<file path="src/rtl/nand_phy_ctl_io_sync_if.sv">
// NAND control-pin bundle: controller-side controls, package pins and the R/B# status back to the controller.
// master = controller/pin environment, slave = the IO stage.
interface nand_phy_ctl_io_sync_if #(
    parameter int CENS_PER_IO = 2,
    parameter int RBS_PER_IO  = 2
);
    logic                   ctrl_cle;
    logic                   ctrl_ale;
    logic                   ctrl_wrn;
    logic                   ctrl_wpn;
    logic [CENS_PER_IO-1:0] ctrl_cen;
    logic                   cle;
    logic                   ale;
    logic                   wrn;
    logic                   wpn;
    logic [CENS_PER_IO-1:0] cen;
    logic [RBS_PER_IO-1:0]  rb;
    logic [RBS_PER_IO-1:0]  ctrl_rb;
    logic [RBS_PER_IO-1:0]  ctrl_rb_rise;
    logic [RBS_PER_IO-1:0]  ctrl_rb_fall;

    modport master (
        output ctrl_cle, ctrl_ale, ctrl_wrn, ctrl_wpn, ctrl_cen, rb,
        input  cle, ale, wrn, wpn, cen, ctrl_rb, ctrl_rb_rise, ctrl_rb_fall
    );

    modport slave (
        input  ctrl_cle, ctrl_ale, ctrl_wrn, ctrl_wpn, ctrl_cen, rb,
        output cle, ale, wrn, wpn, cen, ctrl_rb, ctrl_rb_rise, ctrl_rb_fall
    );
endinterface

</file>
<file path="src/rtl/nand_phy_ctl_io_sync.sv">
// NAND control-pin IO stage: registered CLE/ALE/WE#/WP#/CE# outputs and synchronised, glitch-filtered R/B# inputs.
// Latency: pins = ctrl_* delayed OUT_PIPE edges; R/B# = RB_SYNC_STAGES + RB_FILTER_CYCLES edges. No backpressure.
module nand_phy_ctl_io_sync #(
    parameter int CENS_PER_IO      = 2,
    parameter int RBS_PER_IO       = 2,
    parameter int OUT_PIPE         = 1,
    parameter int RB_SYNC_STAGES   = 2,
    parameter int RB_FILTER_CYCLES = 4
) (
    input  logic                    clk0,
    input  logic                    rst0_n,
    nand_phy_ctl_io_sync_if.slave   io
);
    typedef struct packed {
        logic                   cle;
        logic                   ale;
        logic                   wrn;
        logic                   wpn;
        logic [CENS_PER_IO-1:0] cen;
    } ctl_t;

    // Safe pin state: no command/address latch, no write strobe, write-protected, all chips deselected.
    localparam ctl_t CTL_RST = '{cle: 1'b0, ale: 1'b0, wrn: 1'b1, wpn: 1'b0, cen: {CENS_PER_IO{1'b1}}};

    localparam int CW = $clog2(RB_FILTER_CYCLES + 1);
    localparam logic [CW-1:0] CNT_LAST = CW'(RB_FILTER_CYCLES - 1);

    ctl_t                  pipe_q [OUT_PIPE];
    ctl_t                  pipe_d [OUT_PIPE];
    logic [RBS_PER_IO-1:0] sync_q [RB_SYNC_STAGES];
    logic [RBS_PER_IO-1:0] sync_d [RB_SYNC_STAGES];
    logic [CW-1:0]         cnt_q  [RBS_PER_IO];
    logic [CW-1:0]         cnt_d  [RBS_PER_IO];
    logic [RBS_PER_IO-1:0] rb_q, rb_d;
    logic [RBS_PER_IO-1:0] rise_q, rise_d;
    logic [RBS_PER_IO-1:0] fall_q, fall_d;
    logic [RBS_PER_IO-1:0] rb_s;

    // Last pipe entry drives the pins directly and is intended for the IOB flops.
    always_comb begin
        pipe_d[0] = '{cle: io.ctrl_cle, ale: io.ctrl_ale, wrn: io.ctrl_wrn,
                      wpn: io.ctrl_wpn, cen: io.ctrl_cen};
        for (int i = 1; i < OUT_PIPE; i++) begin
            pipe_d[i] = pipe_q[i-1];
        end
    end

    always_comb begin
        sync_d[0] = io.rb;
        for (int i = 1; i < RB_SYNC_STAGES; i++) begin
            sync_d[i] = sync_q[i-1];
        end
    end

    assign rb_s = sync_q[RB_SYNC_STAGES-1];

    // A new level is accepted only after persisting; returning to the accepted level drops the count.
    always_comb begin
        rb_d   = rb_q;
        rise_d = '0;
        fall_d = '0;
        cnt_d  = cnt_q;
        for (int b = 0; b < RBS_PER_IO; b++) begin
            if (rb_s[b] == rb_q[b]) begin
                cnt_d[b] = '0;
            end else if (cnt_q[b] == CNT_LAST) begin
                rb_d[b]   = rb_s[b];
                cnt_d[b]  = '0;
                rise_d[b] = rb_s[b];
                fall_d[b] = ~rb_s[b];
            end else begin
                cnt_d[b] = cnt_q[b] + CW'(1);
            end
        end
    end

    always_ff @(posedge clk0 or negedge rst0_n) begin
        if (!rst0_n) begin
            for (int i = 0; i < OUT_PIPE; i++) begin
                pipe_q[i] <= CTL_RST;
            end
            for (int i = 0; i < RB_SYNC_STAGES; i++) begin
                sync_q[i] <= '0;
            end
            for (int b = 0; b < RBS_PER_IO; b++) begin
                cnt_q[b] <= '0;
            end
            rb_q   <= '0;
            rise_q <= '0;
            fall_q <= '0;
        end else begin
            pipe_q <= pipe_d;
            sync_q <= sync_d;
            cnt_q  <= cnt_d;
            rb_q   <= rb_d;
            rise_q <= rise_d;
            fall_q <= fall_d;
        end
    end

    assign io.cle          = pipe_q[OUT_PIPE-1].cle;
    assign io.ale          = pipe_q[OUT_PIPE-1].ale;
    assign io.wrn          = pipe_q[OUT_PIPE-1].wrn;
    assign io.wpn          = pipe_q[OUT_PIPE-1].wpn;
    assign io.cen          = pipe_q[OUT_PIPE-1].cen;
    assign io.ctrl_rb      = rb_q;
    assign io.ctrl_rb_rise = rise_q;
    assign io.ctrl_rb_fall = fall_q;
endmodule

</file>
<file path="src/flat_wrapper.sv">
// flat-port wrapper written by rule: the top's interface ports become plain ports
module nand_phy_ctl_io_sync_flat 
#(
    parameter int CENS_PER_IO      = 2,
    parameter int RBS_PER_IO       = 2,
    parameter int OUT_PIPE         = 1,
    parameter int RB_SYNC_STAGES   = 2,
    parameter int RB_FILTER_CYCLES = 4
)
  (clk0, rst0_n, io_ctrl_cle, io_ctrl_ale, io_ctrl_wrn, io_ctrl_wpn, io_ctrl_cen, io_rb, io_cle, io_ale, io_wrn, io_wpn, io_cen, io_ctrl_rb, io_ctrl_rb_rise, io_ctrl_rb_fall);
  nand_phy_ctl_io_sync_if #(.CENS_PER_IO(CENS_PER_IO), .RBS_PER_IO(RBS_PER_IO)) io_i ();
  input  logic clk0;
  input  logic rst0_n;
  input wire logic [$bits(io_i.ctrl_cle)-1:0] io_ctrl_cle;
  input wire logic [$bits(io_i.ctrl_ale)-1:0] io_ctrl_ale;
  input wire logic [$bits(io_i.ctrl_wrn)-1:0] io_ctrl_wrn;
  input wire logic [$bits(io_i.ctrl_wpn)-1:0] io_ctrl_wpn;
  input wire logic [$bits(io_i.ctrl_cen)-1:0] io_ctrl_cen;
  input wire logic [$bits(io_i.rb)-1:0] io_rb;
  output wire logic [$bits(io_i.cle)-1:0] io_cle;
  output wire logic [$bits(io_i.ale)-1:0] io_ale;
  output wire logic [$bits(io_i.wrn)-1:0] io_wrn;
  output wire logic [$bits(io_i.wpn)-1:0] io_wpn;
  output wire logic [$bits(io_i.cen)-1:0] io_cen;
  output wire logic [$bits(io_i.ctrl_rb)-1:0] io_ctrl_rb;
  output wire logic [$bits(io_i.ctrl_rb_rise)-1:0] io_ctrl_rb_rise;
  output wire logic [$bits(io_i.ctrl_rb_fall)-1:0] io_ctrl_rb_fall;
  assign io_i.ctrl_cle = io_ctrl_cle;
  assign io_i.ctrl_ale = io_ctrl_ale;
  assign io_i.ctrl_wrn = io_ctrl_wrn;
  assign io_i.ctrl_wpn = io_ctrl_wpn;
  assign io_i.ctrl_cen = io_ctrl_cen;
  assign io_i.rb = io_rb;
  assign io_cle = io_i.cle;
  assign io_ale = io_i.ale;
  assign io_wrn = io_i.wrn;
  assign io_wpn = io_i.wpn;
  assign io_cen = io_i.cen;
  assign io_ctrl_rb = io_i.ctrl_rb;
  assign io_ctrl_rb_rise = io_i.ctrl_rb_rise;
  assign io_ctrl_rb_fall = io_i.ctrl_rb_fall;
  nand_phy_ctl_io_sync #(.CENS_PER_IO(CENS_PER_IO), .RBS_PER_IO(RBS_PER_IO), .OUT_PIPE(OUT_PIPE), .RB_SYNC_STAGES(RB_SYNC_STAGES), .RB_FILTER_CYCLES(RB_FILTER_CYCLES)) u_core (.clk0(clk0), .rst0_n(rst0_n), .io(io_i));
endmodule
</file>
<file path="config.mk">
export PLATFORM = ihp-sg13g2
export DESIGN_NAME = nand_phy_ctl_io_sync_flat
export DESIGN_NICKNAME = d
export VERILOG_FILES = /design/src/rtl/nand_phy_ctl_io_sync_if.sv /design/src/rtl/nand_phy_ctl_io_sync.sv /design/src/flat_wrapper.sv
export SDC_FILE = /design/constraint.sdc
export NUM_CORES = 1
export LEC_CHECK = 0
export BUFFER_PORTS_ARGS = -buffer_cell sg13g2_buf_2
export CORE_AREA = 25 25 88 91
export CTS_BUF_LIST = sg13g2_buf_8
export DETAILED_ROUTE_END_ITERATION = 8
export DIE_AREA = 0 0 113 116
export PLACE_DENSITY = 0.57
export SYNTH_ARGS = -nofsm -noshare
export SYNTH_HDL_FRONTEND = slang
export SYNTH_SLANG_ARGS = --single-unit
</file>
<file path="constraint.sdc">
create_clock -name clk0 -period 1.1 [get_ports clk0]
set_input_delay 0.11 -clock clk0 [delete_from_list [all_inputs] [get_ports clk0]]
set_output_delay 0.11 -clock clk0 [all_outputs]
set_load 0.1 [all_outputs]
</file>
Word-level counts from Yosys, hierarchy flattened
Index checks and enable logic that the tools add are counted.
Widths: inputs -> output; s select.

cells by class
  add/subtract/negate cells = 2
  muxes and demuxes = 12
  reductions and logical operators = 2
  bitwise logic cells = 4
  equality and inequality tests = 4

operators by type and width
  operator             count
  $mux 3               4
  $mux 1               8
  $add 3x1->3 const B  2
  $eq 3x2->1 const B   2
  $not 1->1            4
  $reduce_and 2->1     2
  $eq 1x1->1           2

storage, ports and cells
  word-level logic and storage cells = 37
  bits in registers = 22
  input bits = 10

Longest topological paths before layout
Gate-level depths: netlist of run 1.

  depth in word-level cells = 3
  gate-level depth with buffers = 2

Worst setup path after synthesis of run 1
OpenSTA, ideal clock, no wires.

  path type = reg-to-reg
  start point = register u_core.rb_q[1] (netlist: u_core.io.ctrl_rb[1])
  end point = register u_core.cnt_q[2] in the netlist's numbering
  cell stages (with the launch flop) = 3
  clock period less this slack = 0.898 ns
  required time = 0.968 ns
  path slack = 0.202 ns
  buffers on the path = 0
  arrival time = 0.766 ns
  library setup time = 0.132 ns
  path through = dfrbpq_1 > xnor2_1 > nor3_1

RTL lines
  item                      RTL line                    RTL
  start: declaration        nand_phy_ctl_io_sync.sv:34  logic [RBS_PER_IO-1:0] rb_q, rb_d;
  start signal: assignment  nand_phy_ctl_io_sync.sv:95  rb_q <= rb_d;
  end signal: assignment    nand_phy_ctl_io_sync.sv:94  cnt_q <= cnt_d;
  end: declaration          nand_phy_ctl_io_sync.sv:32  logic [CW-1:0] cnt_q [RBS_PER_IO];

Worst setup path in the final report of run 1
  start point = register u_core.rb_q[0] (netlist: u_core.io.ctrl_rb[0])
  end point = output port io_ctrl_rb[0]

RTL lines
  item              RTL line            RTL
  end: declaration  flat_wrapper.sv:25  output wire logic [$bits(io_i.ctrl_rb)-1:0] io_ctrl_rb;

No word-level cell between the ends.

==> results of run 1 <==
kinds of logic after synthesis:
group,synth area share (%)
AND/OR/NAND/NOR,9.309
XOR/XNOR,4.255
multiplexers,2.660
buffers and inverters,4.787
flip-flops,78.99
stage by stage:
stage / cells / utilization [%]
final: 85 / 42.53
after global routing: 85 / 42.53
after CTS: 85 / 42.53
after detailed placement: 78 / 39.32
after global placement: 78 / 39.32
after floorplan: 54 / -
worst max-delay path by stage:
stage / from / end / slack [ps] / cells past startpoint
3_3_place_gp: u_core.cnt_q[0] / u_core.io.ctrl_rb[1] / 490 / 2
6_report: u_core.io.ctrl_rb[0] / io_ctrl_rb[0] / 380 / 1
5_1_grt: u_core.io.ctrl_rb[0] / io_ctrl_rb[0] / 350 / 1
3_5_place_dp: u_core.cnt_q[0] / u_core.io.ctrl_rb[1] / 470 / 2
2_1_floorplan: u_core.io.ctrl_rb[1] / u_core.cnt_q[2] / 200 / 2
4_1_cts: u_core.io.ctrl_rb[0] / io_ctrl_rb[0] / 370 / 1
state kept, by name, summed over array words and instances, names as in the netlist:
signal	flops
u_core.cnt_q	6
u_core.io.ale	1
u_core.io.cen	2
u_core.io.cle	1
u_core.io.ctrl_rb	2
u_core.io.ctrl_rb_fall	2
u_core.io.ctrl_rb_rise	2
u_core.io.wpn	1
u_core.io.wrn	1
u_core.rb_s	2
u_core.sync_d	2
area by class of cell:
type | count | area [um2]
fillers | 246 | 2304
flip-flops and latches | 22 | 1078
multi-input cells | 20 | 221.4
repair buffers | 24 | 212.3
clock buffers | 5 | 117.9
inverters | 12 | 65.32
clock inverters | 2 | 10.89
power by group through the flow:
stage	logic (W)	registers, W	clock network, W
after floorplan	0.000134	0.00148	0
after global placement	0.000392	0.00131	0
after detailed placement	0.000396	0.00131	0
after CTS	0.000400	0.00130	0.000545
after global routing	0.000418	0.00131	0.000580
final	0.000393	0.00130	0.000532
layout by cell type (no fill, tap or decap), drive strengths merged:
cell | Yosys | final
nor2 | 4 | 4
buf | 0 | 29
nor3 | 6 | 6
inv | 12 | 14
dfrbpq | 22 | 22
mux2 | 2 | 2
xnor2 | 4 | 4
and2 | 2 | 2
nand3b | 2 | 2
routing by layer:
metal   global-route usage, %  wire [um]  up-vias
Metal1                      -          -      242
Metal2                  4.677        913      177
Metal3                  4.787       1086        2
Metal4                      0          5        0
Metal5                      0          0        -
==> qor.txt, run 1 <==
GP Congestion: 0.5117
endpoints failing setup: 0
TAP cells: 0
drt drc: 0
Worst Hold Margin: 57.42 ps
final hold violation count: 0
most frequent cell after synthesis: dfrbpq_1
nets@finish: 95
reg2reg setup slack: 460 ps
slowest library cell on the worst path: buf_2
RSZ-0062 raised after global routing: no
n_diodes: 0
cell area after layout: 1706 um2
grt total ovfl: 0
Comb pwr share: 17.7%
Layout Skew: 0.8540 ps
setup TNS: 0 ps
max-fanout violation count: 0
largest area contributor in the synthesized netlist: dfrbpq_1
clock buffer count from CTS: 5
worst path bufs/invs: 1
max-slew violations: 0
Via density: 4.953
Worst Hold End: u_core.io.ale
# clock sinks: 22
achievable frequency: 1.395 GHz
Post-Syn Instances: 54
Setup WS post-layout: 383.1 ps
Tcrit/Tclk final: 65.17%
Max H-tree Level: 2
DR pass1 iterations: 4
initial drt markers: 19
CTS tree: built
Die Height: 116 um
Cell Area, Synth: 1364 um2
Pwr per Cell Area: 1305 nW/um2
WHS Path Cells: 1
Hold Path Class: in2reg
num ports: 22
sequential share of the synthesized area: 78.99%
cell family with most CP delay: buffers and inverters
standard-cell rows: 17
total power after layout: 0.002226 W
Sw Share: 24.09%
Pleak: 153.3 nW
share of the synthesized area in the top cell type: 78.99%
Post-CTS Repair Setup Buffers: 0
Avg Cell Area, Syn: 25.27 um2
commonest cells in the netlist: dfrbpq_1 (22), inv_1 (12), nor3_1 (6)
Port-buffer cells: 21
Max-Slew Margin vs Limit: 91.25%
Tmin final: 716.9 ps
worst-margin pin slew: 219.5 ps
Peak supply drop: 7.837 mV
sequential fraction of design power: 58.4%
Switch Pwr: 0.0005363 W
largest cells by area after synthesis: dfrbpq_1 (79%), inv_1 (4.8%), xnor2_1 (4.3%), nor3_1 (4.0%), mux2_1 (2.7%)
vias in the first global route: 462
ANT nets after route: 0
proportion of layout cells with a drive suffix above 1: 30.59%
#FFs+latches synth: 22
r2r endpoint: u_core.io.ctrl_rb[1]
Chip Width: 113 um
CP startpoint kind: flip-flop
R2R Path Start: u_core.cnt_q[0]
Area after DPL: 1577 um2
hold bufs inserted after CTS: 0
Total GRT Usage: 2.380%
final wirelength: 2.004 mm
CP cell instances: buf_2
worst slack, placed: 473.8 ps
clock root cell: buf_8
DR vias: 421
outcome: finished clean
post-synth cell types: 8
main flop type after synthesis: dfrbpq_1
effective utilization at floorplan: 34.03%
DP HPWL: 1.603 mm
Max stage delay on crit path: 240 ps
largest fanout on the critical path: 5
CTS max path bufs: 2
r2r worst-path depth: 2
DR WL/cell: 23.58 um
Area Overhead vs Synth: 25.00%
worst skew pair latency: 140 ps
worst path required time: 990 ps
core area: 4010 um2
WS Path Type: reg2out
crit path capture type: output pin
Net Count, Synth: 64
crit path DAT: 610 ps
initial antenna violation count: 0
internal power: 0.001690 W
largest net degree at the start of global routing: 8
hold_sp: io_ctrl_ale
MaxCap Viol Count: 0
clock slew at reported path FFs: 30 ps
post-CTS sizing: 0
Yosys warning total: 1
first-pass GRT wire length: 3.031 mm
full die area: 13110 um2
clock share of power: 23.9%
Power figures use the tool's default switching activity.
==> run 2: changes to the inputs <==
--- a/config.mk
+++ b/config.mk
@@ -5,12 +5,13 @@
 export SDC_FILE = /design/constraint.sdc
 export NUM_CORES = 1
 export LEC_CHECK = 0
+export ABC_AREA = 1
 export BUFFER_PORTS_ARGS = -buffer_cell sg13g2_buf_2
 export CORE_AREA = 25 25 88 91
 export CTS_BUF_LIST = sg13g2_buf_8
 export DETAILED_ROUTE_END_ITERATION = 8
 export DIE_AREA = 0 0 113 116
-export PLACE_DENSITY = 0.57
+export PLACE_DENSITY = 0.58
 export SYNTH_ARGS = -nofsm -noshare
 export SYNTH_HDL_FRONTEND = slang
 export SYNTH_SLANG_ARGS = --single-unit
==> constraint.sdc (replaced) <==
create_clock -name clk0 -period 0.8 [get_ports clk0]
set_input_delay 0.08 -clock clk0 [delete_from_list [all_inputs] [get_ports clk0]]
set_output_delay 0.08 -clock clk0 [all_outputs]
set_load 0.1 [all_outputs]
==> run 2 against run 1 <==
  * Sequential share of layout area is 1.3 points lower
  * Utilization is 1.0 points higher
  * Design area is 2.4% higher
  * Clock power increased by 38%
  * Die area did not move
  * Sequential power up 38%
  * Critical path type unchanged
  * Highest routed layer is now Metal3
==> qor.txt, run 2 <==
Die Height: 116 um
Avg Cell Area, Syn: 22.59 um2
CP cell instances: buf_2
crit path capture type: output pin
CP Depth: 1
Max H-tree Level: 2
largest net degree at the start of global routing: 9
Pleak: 150.8 nW
post-synth cell types: 9
max-fanout violation count: 0
r2r worst-path depth: 2
area of the multi-input gates: 246.8 um2
main flop type after synthesis: dfrbpq_1
Storage cell area: 1081 um2
worst-margin pin slew: 222.2 ps
Chip Width: 113 um
final hold violation count: 0
core area: 4010 um2
worst skew pair latency: 140 ps
simple-gate area share of the yosys netlist: 13.47%
Pwr per Cell Area: 1721 nW/um2
WS Path Type: reg2out
Via density: 4.785
DR WL/cell: 20.98 um
standard-cell rows: 17
Peak supply drop: 9.063 mV
Total GRT Usage: 2.223%
endpoints failing setup: 0
TAP cells: 0
Worst Hold Margin: 26.76 ps
vias in the first global route: 455
effective utilization at floorplan: 34.93%
Fillers: 243
setup TNS: 0 ps
achievable frequency: 1.531 GHz
# clock sinks: 22
Metal3 wire len: 954 um
cell family with most CP delay: buffers and inverters
first-pass GRT wire length: 2.872 mm
DR vias: 445
internal power: 0.002296 W
Sw Share: 23.65%
mux cell area share after synthesis: 0%
Port-buffer cells: 21
CTS tree: built
worst path bufs/invs: 1
max-slew violations: 0
grt total ovfl: 0
MaxCap Viol Count: 0
Tmin final: 653.3 ps
worst path required time: 720 ps
DR pass1 iterations: 4
most frequent cell after synthesis: dfrbpq_1
hold bufs inserted after CTS: 0
share of the synthesized area in the top cell type: 76.94%
Metal4 wire len: 0 um
full die area: 13110 um2
commonest cells in the netlist: dfrbpq_1 (22), inv_1 (10), nand2_1 (10)
area share of xor/xnor cells in the synthesized design: 4.145%
sequential fraction of design power: 59.4%
clock buffer count from CTS: 5
final wirelength: 1.951 mm
clock share of power: 24.3%
#FFs+latches synth: 22
crit path DAT: 570 ps
GP Congestion: 0.5054
DP HPWL: 1.528 mm
proportion of layout cells with a drive suffix above 1: 33.33%
Net Count, Synth: 72
initial drt markers: 22
num ports: 22
Switch Pwr: 0.0007113 W
post-CTS sizing: 0
Yosys warning total: 1
clock root cell: buf_8
Hold Path Class: in2reg
nets@finish: 103
RSZ-0062 raised after global routing: no
commonest cells after routing, fill and taps aside: buf_2 (22), dfrbpq_1 (20), inv_1 (12)
Max-Slew Margin vs Limit: 91.14%
largest area contributor in the synthesized netlist: dfrbpq_1
Comb pwr share: 16.2%
post-synthesis compound-gate area fraction: 0%
Post-CTS Repair Setup Buffers: 0
clock slew at reported path FFs: 30 ps
sequential share of the synthesized area: 76.94%
Tcrit/Tclk final: 81.66%
largest family of logic cells by synthesized area: simple AND/OR/NAND/NOR gates
outcome: finished clean
CTS max path bufs: 2
WHS Path Cells: 1
Max stage delay on crit path: 220 ps
Post-Syn Instances: 62
largest cells by area after synthesis: dfrbpq_1 (77%), nand2_1 (5.2%), xnor2_1 (4.1%), inv_1 (3.9%), nor2_1 (3.1%)
commonest non-fill, non-tap cell in the layout: buf_2
slowest library cell on the worst path: buf_2
largest register by flop count: u_core.cnt_q
ANT nets after route: 0
initial antenna violation count: 0
Area Overhead vs Synth: 24.74%
n_diodes: 0
max reg flops: 6
Cell Area, Synth: 1401 um2
Layout Skew: 0.6186 ps
drt drc: 0
DRT Metal2 WL: 996 um
CP startpoint kind: flip-flop
largest fanout on the critical path: 5
[run 2: changes by cell type after synthesis]
cell      previous run  this run
nand2_1              0        10
nor2_1               4         6
mux2_1               2         0
nor2b_1              0         2
and2_1               2         0
inv_4                0         2
inv_1               12        10
nand3b_1             2         0
nor3_1               6         4
nand3_1              0         2
[run 2: kinds of logic after synthesis]
kind of cell           after synthesis
buffers and inverters               12
AND/OR/NAND/NOR                     24
XOR/XNOR                             4
flip-flops                          22
[run 2: final cells by class]
| type | instances | share of cell area, % |
|---|---|---|
| Multi-Input combinational cell | 28 | 14.12 |
| Timing Repair Buffer | 24 | 12.25 |
| Inverter | 12 | 4.361 |
| Clock buffer | 5 | 6.750 |
| Sequential cell | 22 | 61.89 |
| Clock inverter | 2 | 0.6231 |
[run 2: path summary, 6_finish.rpt]
check / slack (ps) / startpoint / end
min: 30 / io_ctrl_wpn / u_core.io.wpn
max in group asynchronous: 410 / rst0_n / u_core.io.ctrl_rb[1]
max: 150 / u_core.io.ctrl_rb[1] / io_ctrl_rb[1]
min reg2reg: 190 / u_core.sync_d[0] / u_core.rb_s[0]
max reg2reg: 220 / u_core.cnt_q[0] / u_core.io.ctrl_rb_rise[1]
min in group asynchronous: 160 / rst0_n / u_core.io.wpn
[run 2: power by group through the flow]
| stage | clock network [W] | registers (W) | logic, W |
|---|---|---|---|
| after floorplan | 0 | 0.00200 | 0.000163 |
| after global placement | 0 | 0.00180 | 0.000490 |
| after detailed placement | 0 | 0.00180 | 0.000494 |
| after CTS | 0.000751 | 0.00179 | 0.000498 |
| after global routing | 0.000796 | 0.00180 | 0.000527 |
| final | 0.000732 | 0.00179 | 0.000488 |
[run 2: layer usage]
layer   share of wire (%)  up-vias  global-route usage, %
Metal1                  -      264                      -
Metal2                 51      181                  4.958
Metal3                 49        0                  4.003
Metal4                  0        0                      0
Metal5                  0        -                      0
[run 2: per-stage QoR]
step	utilization (%)	setup slack [ps]	instances	instance area, um2	power [W]
2_1_floorplan	-	126.4	62	1404	0.002163
3_3_place_gp	40.36	236.8	86	1618	0.002287
3_5_place_dp	40.36	231.8	86	1618	0.002294
4_1_cts	43.57	132.9	93	1747	0.003037
5_1_grt	43.57	114.2	93	1747	0.003122
6_report	43.57	146.7	93	1747	0.003008
